<file path="src/rtl/pga_spi_responder.sv">
// SPI responder for the PGA gain link: deserializes MSB-first frames on sck,
// commits the gain code only on exactly WIDTH-bit frames, and shifts the previous code out on sdo.
module pga_spi_responder #(
    parameter int               WIDTH      = 8,
    parameter logic [WIDTH-1:0] RESET_CODE = '0,
    parameter int               CNT_W      = 8
) (
    input  logic             sck,
    input  logic             rst,
    input  logic             cs_n,
    input  logic             sdi,
    output logic             sdo,
    output logic [WIDTH-1:0] gain_o,
    output logic             valid_o,
    output logic             frame_err_o,
    output logic             busy_o,
    output logic [CNT_W-1:0] frame_cnt_o
);

    localparam int BC_W = $clog2(WIDTH + 1);

    typedef enum logic [1:0] {IDLE, SHIFT, OVERRUN} state_t;

    state_t            state, state_nxt;
    logic [WIDTH-1:0]  shreg, shreg_nxt;
    logic [WIDTH-1:0]  rb, rb_nxt;
    logic [BC_W-1:0]   bit_cnt, bit_cnt_nxt;
    logic [WIDTH-1:0]  gain_nxt;
    logic              valid_nxt;
    logic              err_nxt;
    logic [CNT_W-1:0]  fcnt_nxt;

    always_ff @(posedge sck) begin
        if (rst) begin
            state       <= IDLE;
            shreg       <= '0;
            rb          <= RESET_CODE;
            bit_cnt     <= '0;
            gain_o      <= RESET_CODE;
            valid_o     <= 1'b0;
            frame_err_o <= 1'b0;
            frame_cnt_o <= '0;
        end else begin
            state       <= state_nxt;
            shreg       <= shreg_nxt;
            rb          <= rb_nxt;
            bit_cnt     <= bit_cnt_nxt;
            gain_o      <= gain_nxt;
            valid_o     <= valid_nxt;
            frame_err_o <= err_nxt;
            frame_cnt_o <= fcnt_nxt;
        end
    end

    always_comb begin
        state_nxt   = state;
        shreg_nxt   = shreg;
        rb_nxt      = rb;
        bit_cnt_nxt = bit_cnt;
        gain_nxt    = gain_o;
        valid_nxt   = 1'b0;
        err_nxt     = frame_err_o;
        fcnt_nxt    = frame_cnt_o;
        case (state)
            IDLE: begin
                if (!cs_n) begin
                    shreg_nxt   = {shreg[WIDTH-2:0], sdi};
                    bit_cnt_nxt = BC_W'(1);
                    rb_nxt      = {rb[WIDTH-2:0], 1'b0};
                    state_nxt   = SHIFT;
                end else begin
                    rb_nxt = gain_o;
                end
            end
            SHIFT: begin
                if (!cs_n) begin
                    if (bit_cnt == BC_W'(WIDTH)) begin
                        state_nxt = OVERRUN;
                    end else begin
                        shreg_nxt   = {shreg[WIDTH-2:0], sdi};
                        bit_cnt_nxt = bit_cnt + BC_W'(1);
                        rb_nxt      = {rb[WIDTH-2:0], 1'b0};
                    end
                end else if (bit_cnt == BC_W'(WIDTH)) begin
                    gain_nxt  = shreg;
                    valid_nxt = 1'b1;
                    fcnt_nxt  = frame_cnt_o + CNT_W'(1);
                    rb_nxt    = shreg;
                    state_nxt = IDLE;
                end else begin
                    // Short frame: reload read-back so a following frame starts from gain_o
                    err_nxt   = 1'b1;
                    rb_nxt    = gain_o;
                    state_nxt = IDLE;
                end
            end
            OVERRUN: begin
                if (cs_n) begin
                    err_nxt   = 1'b1;
                    rb_nxt    = gain_o;
                    state_nxt = IDLE;
                end
            end
            default: state_nxt = IDLE;
        endcase
    end

    assign sdo    = rb[WIDTH-1];
    assign busy_o = (state != IDLE);

endmodule

</file>
<file path="config.mk">
export PLATFORM = ihp-sg13g2
export DESIGN_NAME = pga_spi_responder
export DESIGN_NICKNAME = d
export VERILOG_FILES = /design/src/rtl/pga_spi_responder.sv
export SDC_FILE = /design/constraint.sdc
export NUM_CORES = 1
export LEC_CHECK = 0
export BUFFER_PORTS_ARGS = -buffer_cell sg13g2_buf_2
export CAP_MARGIN = 30
export CORE_UTILIZATION = 29
export CTS_BUF_LIST = sg13g2_buf_16
export CTS_CLUSTER_DIAMETER = 30
export DETAILED_ROUTE_END_ITERATION = 6
export GPL_ROUTABILITY_DRIVEN = 0
export PLACE_DENSITY_LB_ADDON = 0.25
export SYNTH_ARGS = -nofsm -noshare
export SYNTH_HDL_FRONTEND = slang
export SYNTH_SLANG_ARGS = --single-unit
</file>
<file path="constraint.sdc">
create_clock -name sck -period 2.8 [get_ports sck]
set_input_delay 0.28 -clock sck [delete_from_list [all_inputs] [get_ports sck]]
set_output_delay 0.28 -clock sck [all_outputs]
set_load 0.05 [all_outputs]
</file>
==> impl_results.md, run 1 <==
* WL final at 7260 um
* Initial core utilization at 30.4%
* # diodes at 0
* Critical Path AT at 1420 ps
* Setup tns final at 0 ps
* Post-synth cell types at 29
* Register share of total power at 52.9%
* Crit path time final at 1400 ps
* Row cnt at 29
* Max-fanout violation count at 0
* Fin Clk Skew at 1.93 ps
* Mapped Area at 3810 um^2
* Global-route wire length before repair at 11,500 um
* Initial antenna violation count at 0
* Net Sw Power at 0.229 mW
* Core area at 12,500 um^2
* Area after DPL at 4300 um^2
* DP HPWL at 5410 um
* Chip width at 150 um
* Hold_buf cts at 0
* Tot Pwr at 1.50 mW
* Final Cell Area at 4710 um^2
* Fin. Hold Viols at 0
* Vias in the first global route at 1,858
* Fin. max-slew vios at 0
* Num CTS Buffers at 9
* WP data required at 2820 ps
* Synth top area share at 51.5%
* Commonest cells after routing, fill and taps aside: nand2_1, dfrbpq_1, tiehi
* DR vias at 1,840
* Layout cell share with drive strength beyond 1 at 10.8%
* Gate power share at 3.5%
* Largest net degree at the start of global routing at 9
* Die height at 150 um
* Gates resized, CTS repair at 0
* Antenna viol nets, final at 0
* Avg Cell Area, Syn at 15.7 um^2
* # IOs at 24
* Status: finished clean
* Max Buffers Root-to-Sink at 2
* Total congestion overflow at 0
* Clock network power share at 43.6%
* Seq/Total Area, Yosys at 51.5%
* Switching Fraction at 15.3%
* TritonCTS clock tree: done
* Final setup fails at 0
* Worst setup EP type: flop
* Max cap viols at 0
* Clock Sinks at 40
* CTS clk-pin slew, worst paths at 20 ps
* Main synth FF type: dfrbpq_1
* Skew-Pair Late Insertion Delay at 160 ps
* Post-Place Worst Slack at 1230 ps
* Seq cells post-synth at 40
* Relative max-transition margin at 85.5%
* First-pass detailed-route iteration total at 4
* Crit share post-route at 49.9%
* Area grow syn2layout at 23.7%
* Synth top area cells: dfrbpq_1, a21oi_1, nand2_1
* Area leader, netlist: dfrbpq_1
* Critical path launch point type: primary input
* Die ar. at 22,400 um^2
* Pwr Density at 318 nW/um^2
* H-tree lvl count at 3
* Internal at 1.27 mW
* RSZ-0062 raised after global routing: no
* Critical Path Fanout Max at 7
* Placed Cells at 307
* Via density per instance at 5.82
* N_taps at 0
* Static Leak at 507 nW
* 1st-iter DRT viols at 84
* Total Nets Final at 322
* Worst min path class: primary input to flop
* DRC viols at 0
* Setup slack after layout at 1400 ps
* CP Class: primary input to flop
* YS warnings at 1
* GRT Overall Usage at 4.70%
* Postcts setup bufs at 0
* FMAX at 716 MHz
* Finished Layout Cells at 316
* I/O Buffers at 23
* Least-Margin Pin Slew at 364 ps
* Worst VDD drop at 10.8 mV
* Post-Synthesis Cells at 242
* Drt wl/cell at 23.0 um
* Clk root buf: buf_16
## flip-flops by register name, summed over array words and instances (netlist names)
signal and count:
frame_cnt_o 8, gain_o 8, rb 8, shreg 8, bit_cnt 4, state 2, frame_err_o 1, valid_o 1
## synth_stat cells, types with 4 or more instances
| master | count |
|---|---|
| inv_1 | 14 |
| or2_1 | 5 |
| a221oi_1 | 8 |
| nand4_1 | 9 |
| xor2_1 | 6 |
| and3_1 | 6 |
| a21oi_1 | 35 |
| nand2b_1 | 4 |
| nand2_1 | 40 |
| o21ai_1 | 21 |
| buf_1 | 11 |
| dfrbpq_1 | 40 |
| nor2_1 | 18 |
## through the flow
stage / hold WS, ps / util, %
global placement: 289 / 34.4
CTS: 281 / 37.6
floorplan: 278 / -
global route: 278 / 37.6
finish: 288 / 37.6
detailed placement: 294 / 34.4
## layer usage
metal	share of wire, %	vias to the layer above	wire length [um]	track usage [%]
Metal1	-	988	-	-
Metal2	55	840	3990	11.7
Metal3	44	12	3230	7.53
Metal4	0.65	0	47	0
Metal5	0	-	0	0
## cells by family (layout without fill, tap and decap cells)
logic type	Yosys count	count (layout)	synth area share, %
DFF	40	40	51.5
muxes	1	1	0.476
buffers and inverters	28	63	5.19
other	1	40	0.191
xor gates and xnor gates	8	8	3.05
AOI/OAI and AO/OA	68	68	17.6
and+or+nand+nor	96	96	22.1
## worst paths after layout
kind,startpoint,end,slack (ps),cells past startpoint
max,cs_n,rb[5]$_SDFFE_PP0P_,1400,8
min,sdi,shreg[0]$_SDFFE_PP0P_,290,3
max reg2reg,bit_cnt[0]$_SDFFE_PP0P_,rb[3]$_SDFFE_PP0P_,1450,6
min reg2reg,shreg[7]$_SDFFE_PP0P_,shreg[7]$_SDFFE_PP0P_,300,2
## power groups by stage
| stage | registers [mW] | logic [mW] | clock network, mW |
|---|---|---|---|
| after detailed placement | 0.797 | 0.0505 | 0 |
| after global placement | 0.797 | 0.0501 | 0 |
| final | 0.791 | 0.0517 | 0.653 |
| after global routing | 0.792 | 0.0579 | 0.690 |
| after floorplan | 0.797 | 0.0368 | 0 |
| after CTS | 0.791 | 0.0509 | 0.664 |
## critical path, stage by stage
cell	delay, ps
buf_2	70
buf_1	140
nand3b_1	210
nor3_2	180
buf_1	180
nand2_1	110
and3_1	120
a221oi_1	130
## final cells by class
class | count | area (um^2)
clock buffers | 9 | 408
fillers | 817 | 7810
inverters | 14 | 76.2
multi-input cells | 173 | 1640
flip-flops and latches | 40 | 1960
tie cells | 40 | 290
repair buffers | 40 | 332
(Power assumes the default switching activity.)
==> run 2: changes to the inputs <==
ABC_AREA = 1   (was default)
clock period = 1.4 ns   (was 2.8 ns; I/O delays follow)
==> run 2 against run 1 <==
Against the previous run: critical path depth did not move; cell area decreased by 0.27%; non-clock buffer count fell by 3; global-route usage down 0.35 points; critical path type is now flop to flop; setup slack got worse by 1200 ps; highest routed layer unchanged; via count down 3.9%; clock skew is 1.2 ps higher; core utilization rose by 0.22 points; largest power group unchanged.
==> impl_results.md, run 2 <==
* Status: finished clean
* Post-Synthesis Cells at 262
* Max Buffers Root-to-Sink at 2
* Total Nets Final at 345
* CP Class: flop to flop
* Worst setup EP type: flop
* Commonest non-fill, non-tap cell in the layout: nand2_1
* CP Cell Sequence: inv_1 > nand2_1 > nor2_1 > nand2_1 > nand2_1 > buf_1 > o21ai_1 > a21oi_1
* Cell mode on critical path: nand2_1
* YS warnings at 1
* Commonest cells in the synthesized netlist: nand2_1, dfrbpq_1, nor2_1, a21oi_1
* Area after DPL at 4290 um^2
* Pwr Density at 641 nW/um^2
* Initial core utilization at 30.3%
* Worst VDD drop at 7.69 mV
* Final setup fails at 0
* Critical Path Fanout Max at 8
* Chip width at 149 um
* Slowest cell on crit path: dfrbpq_1
* Antenna viol nets, final at 0
* Synth top area cells: dfrbpq_1, nand2_1, a21oi_1
* Max-fanout violation count at 0
* Die ar. at 22,200 um^2
* DP HPWL at 5120 um
* Total congestion overflow at 0
* Seq cells post-synth at 40
* # IOs at 24
* Fin. max-slew vios at 0
* Fin Clk Skew at 3.17 ps
* Main synth FF type: dfrbpq_1
* Core area at 12,400 um^2
* Max cap viols at 0
* Static Leak at 497 nW
* Placed Cells at 330
* Critical Path AT at 1260 ps
* Row cnt at 29
* Crit path time final at 1220 ps
* Initial antenna violation count at 0
* Top-count cell post-synth: nand2_1
* R2r worst-path depth at 8
* WL final at 6610 um
* Area grow syn2layout at 24.7%
* DRC viols at 0
* Vias in the first global route at 1,833
* Hold_buf cts at 0
* Least-Margin Pin Slew at 334 ps
* Global-route wire length before repair at 10,700 um
* TritonCTS clock tree: done
* 1st-iter DRT viols at 82
* WP data required at 1440 ps
* Setup tns final at 0 ps
* Relative max-transition margin at 86.7%
* Die height at 149 um
* HP Start: rst
* Gates resized, CTS repair at 0
* Via density per instance at 5.22
* FMAX at 820 MHz
* I/O Buffers at 23
* Finished Layout Cells at 339
* Seq. cell area at 1960 um^2
* Area leader, netlist: dfrbpq_1
* Largest net degree at the start of global routing at 9
* Tot Pwr at 3.01 mW
* Area of the multi-input gates at 1560 um^2
* N_taps at 0
* CTS clk-pin slew, worst paths at 20 ps
* Mapped Area at 3770 um^2
* Postcts setup bufs at 0
* GRT Overall Usage at 4.35%
* Clk root buf: buf_16
* Drt wl/cell at 19.5 um
* Final Cell Area at 4700 um^2
* DR vias at 1,769
* Synth top area share at 52.0%
* Endpoint, Worst Hold: frame_cnt_o[5]$_SDFFE_PP0P_
* Critical path launch point type: flop
* R2R setup slack at 180 ps
* Worst min path class: primary input to flop
* End-of-flow core utilization at 37.8%
* Max incr delay on CP at 180 ps
* Seq/Total Area, Yosys at 52.0%
* Post-synth cell types at 22
* Worst R2R Start: state[1]$_SDFFE_PP0P_
* RSZ-0062 raised after global routing: no
* Clock Sinks at 40
* Avg Cell Area, Syn at 14.4 um^2
* Num CTS Buffers at 9
* Fin. Hold Viols at 0
* FILL cells at 829
* Skew-Pair Late Insertion Delay at 160 ps
* Layout cell share with drive strength beyond 1 at 13.3%
* Commonest cells after routing, fill and taps aside: nand2_1, dfrbpq_1, tiehi
* # diodes at 0
* H-tree lvl count at 3
* First-pass detailed-route iteration total at 4
* Reg2reg end: shreg[1]$_SDFFE_PP0P_
* Hold depth at 2
* Crit share post-route at 87.1%
run 2: cell types whose count changed after synthesis, moves of 8 or more:
cell and change:
a221oi_1 -8, inv_1 +13, nand3_1 +24, nor2_1 +16, o21ai_1 -10
run 2: cell type report:
type / count / area share, %
repair buffers: 37 / 6.60
clock buffers: 9 / 8.69
inverters: 30 / 3.59
tie cells: 40 / 6.18
multi-input cells: 183 / 33.2
flip-flops and latches: 40 / 41.7
run 2: critical path, delay by kind of cell (launching register included):
family	cells	cell delay, ps
flip-flops	1	180
AO/OA/AOI/OAI	2	150
buffers and inverters	2	270
AND/OR/NAND/NOR	4	500
run 2: logic make-up (layout without fill, tap and decap cells):
family          count (synthesis)  count (layout)  synth area share [%]
other cells                     1              40                 0.193
simple gates                  139             139                  30.8
compound gates                 44              44                  10.6
buf+inv                        38              76                  6.36
flops                          40              40                  52.0
run 2: per-layer routing:
layer / wire length [um] / vias up / GRT usage [%]
Metal3: 3170 / 10 / 7.63
Metal5: 0 / - / 0
Metal1: - / 992 / -
Metal2: 3410 / 767 / 9.99
Metal4: 31 / 0 / 0
run 2: stage by stage:
step / setup slack [ps] / hold WS (ps)
floorplan: 373 / 239
global placement: 261 / 284
detailed placement: 216 / 285
CTS: 209 / 105
global route: 61.5 / 107
finish: 180 / 118
run 2: how the worst max path moves through the flow:
stage,to,depth (start not counted),startpoint
3_3_place_gp,shreg[1]$_SDFFE_PP0P_,8,state[1]$_SDFFE_PP0P_
3_5_place_dp,shreg[3]$_SDFFE_PP0P_,8,state[1]$_SDFFE_PP0P_
2_1_floorplan,frame_cnt_o[7]$_SDFFE_PP0P_,5,frame_cnt_o[1]$_SDFFE_PP0P_
5_1_grt,shreg[3]$_SDFFE_PP0P_,8,state[1]$_SDFFE_PP0P_
6_report,shreg[1]$_SDFFE_PP0P_,8,state[1]$_SDFFE_PP0P_
4_1_cts,shreg[3]$_SDFFE_PP0P_,8,state[1]$_SDFFE_PP0P_
run 2: power by group:
group / total, mW / internal [mW] / switching, mW
Clock: 1.30 / 0.932 / 0.370
Combinational: 0.113 / 0.0296 / 0.0833
Sequential: 1.60 / 1.58 / 0.0111
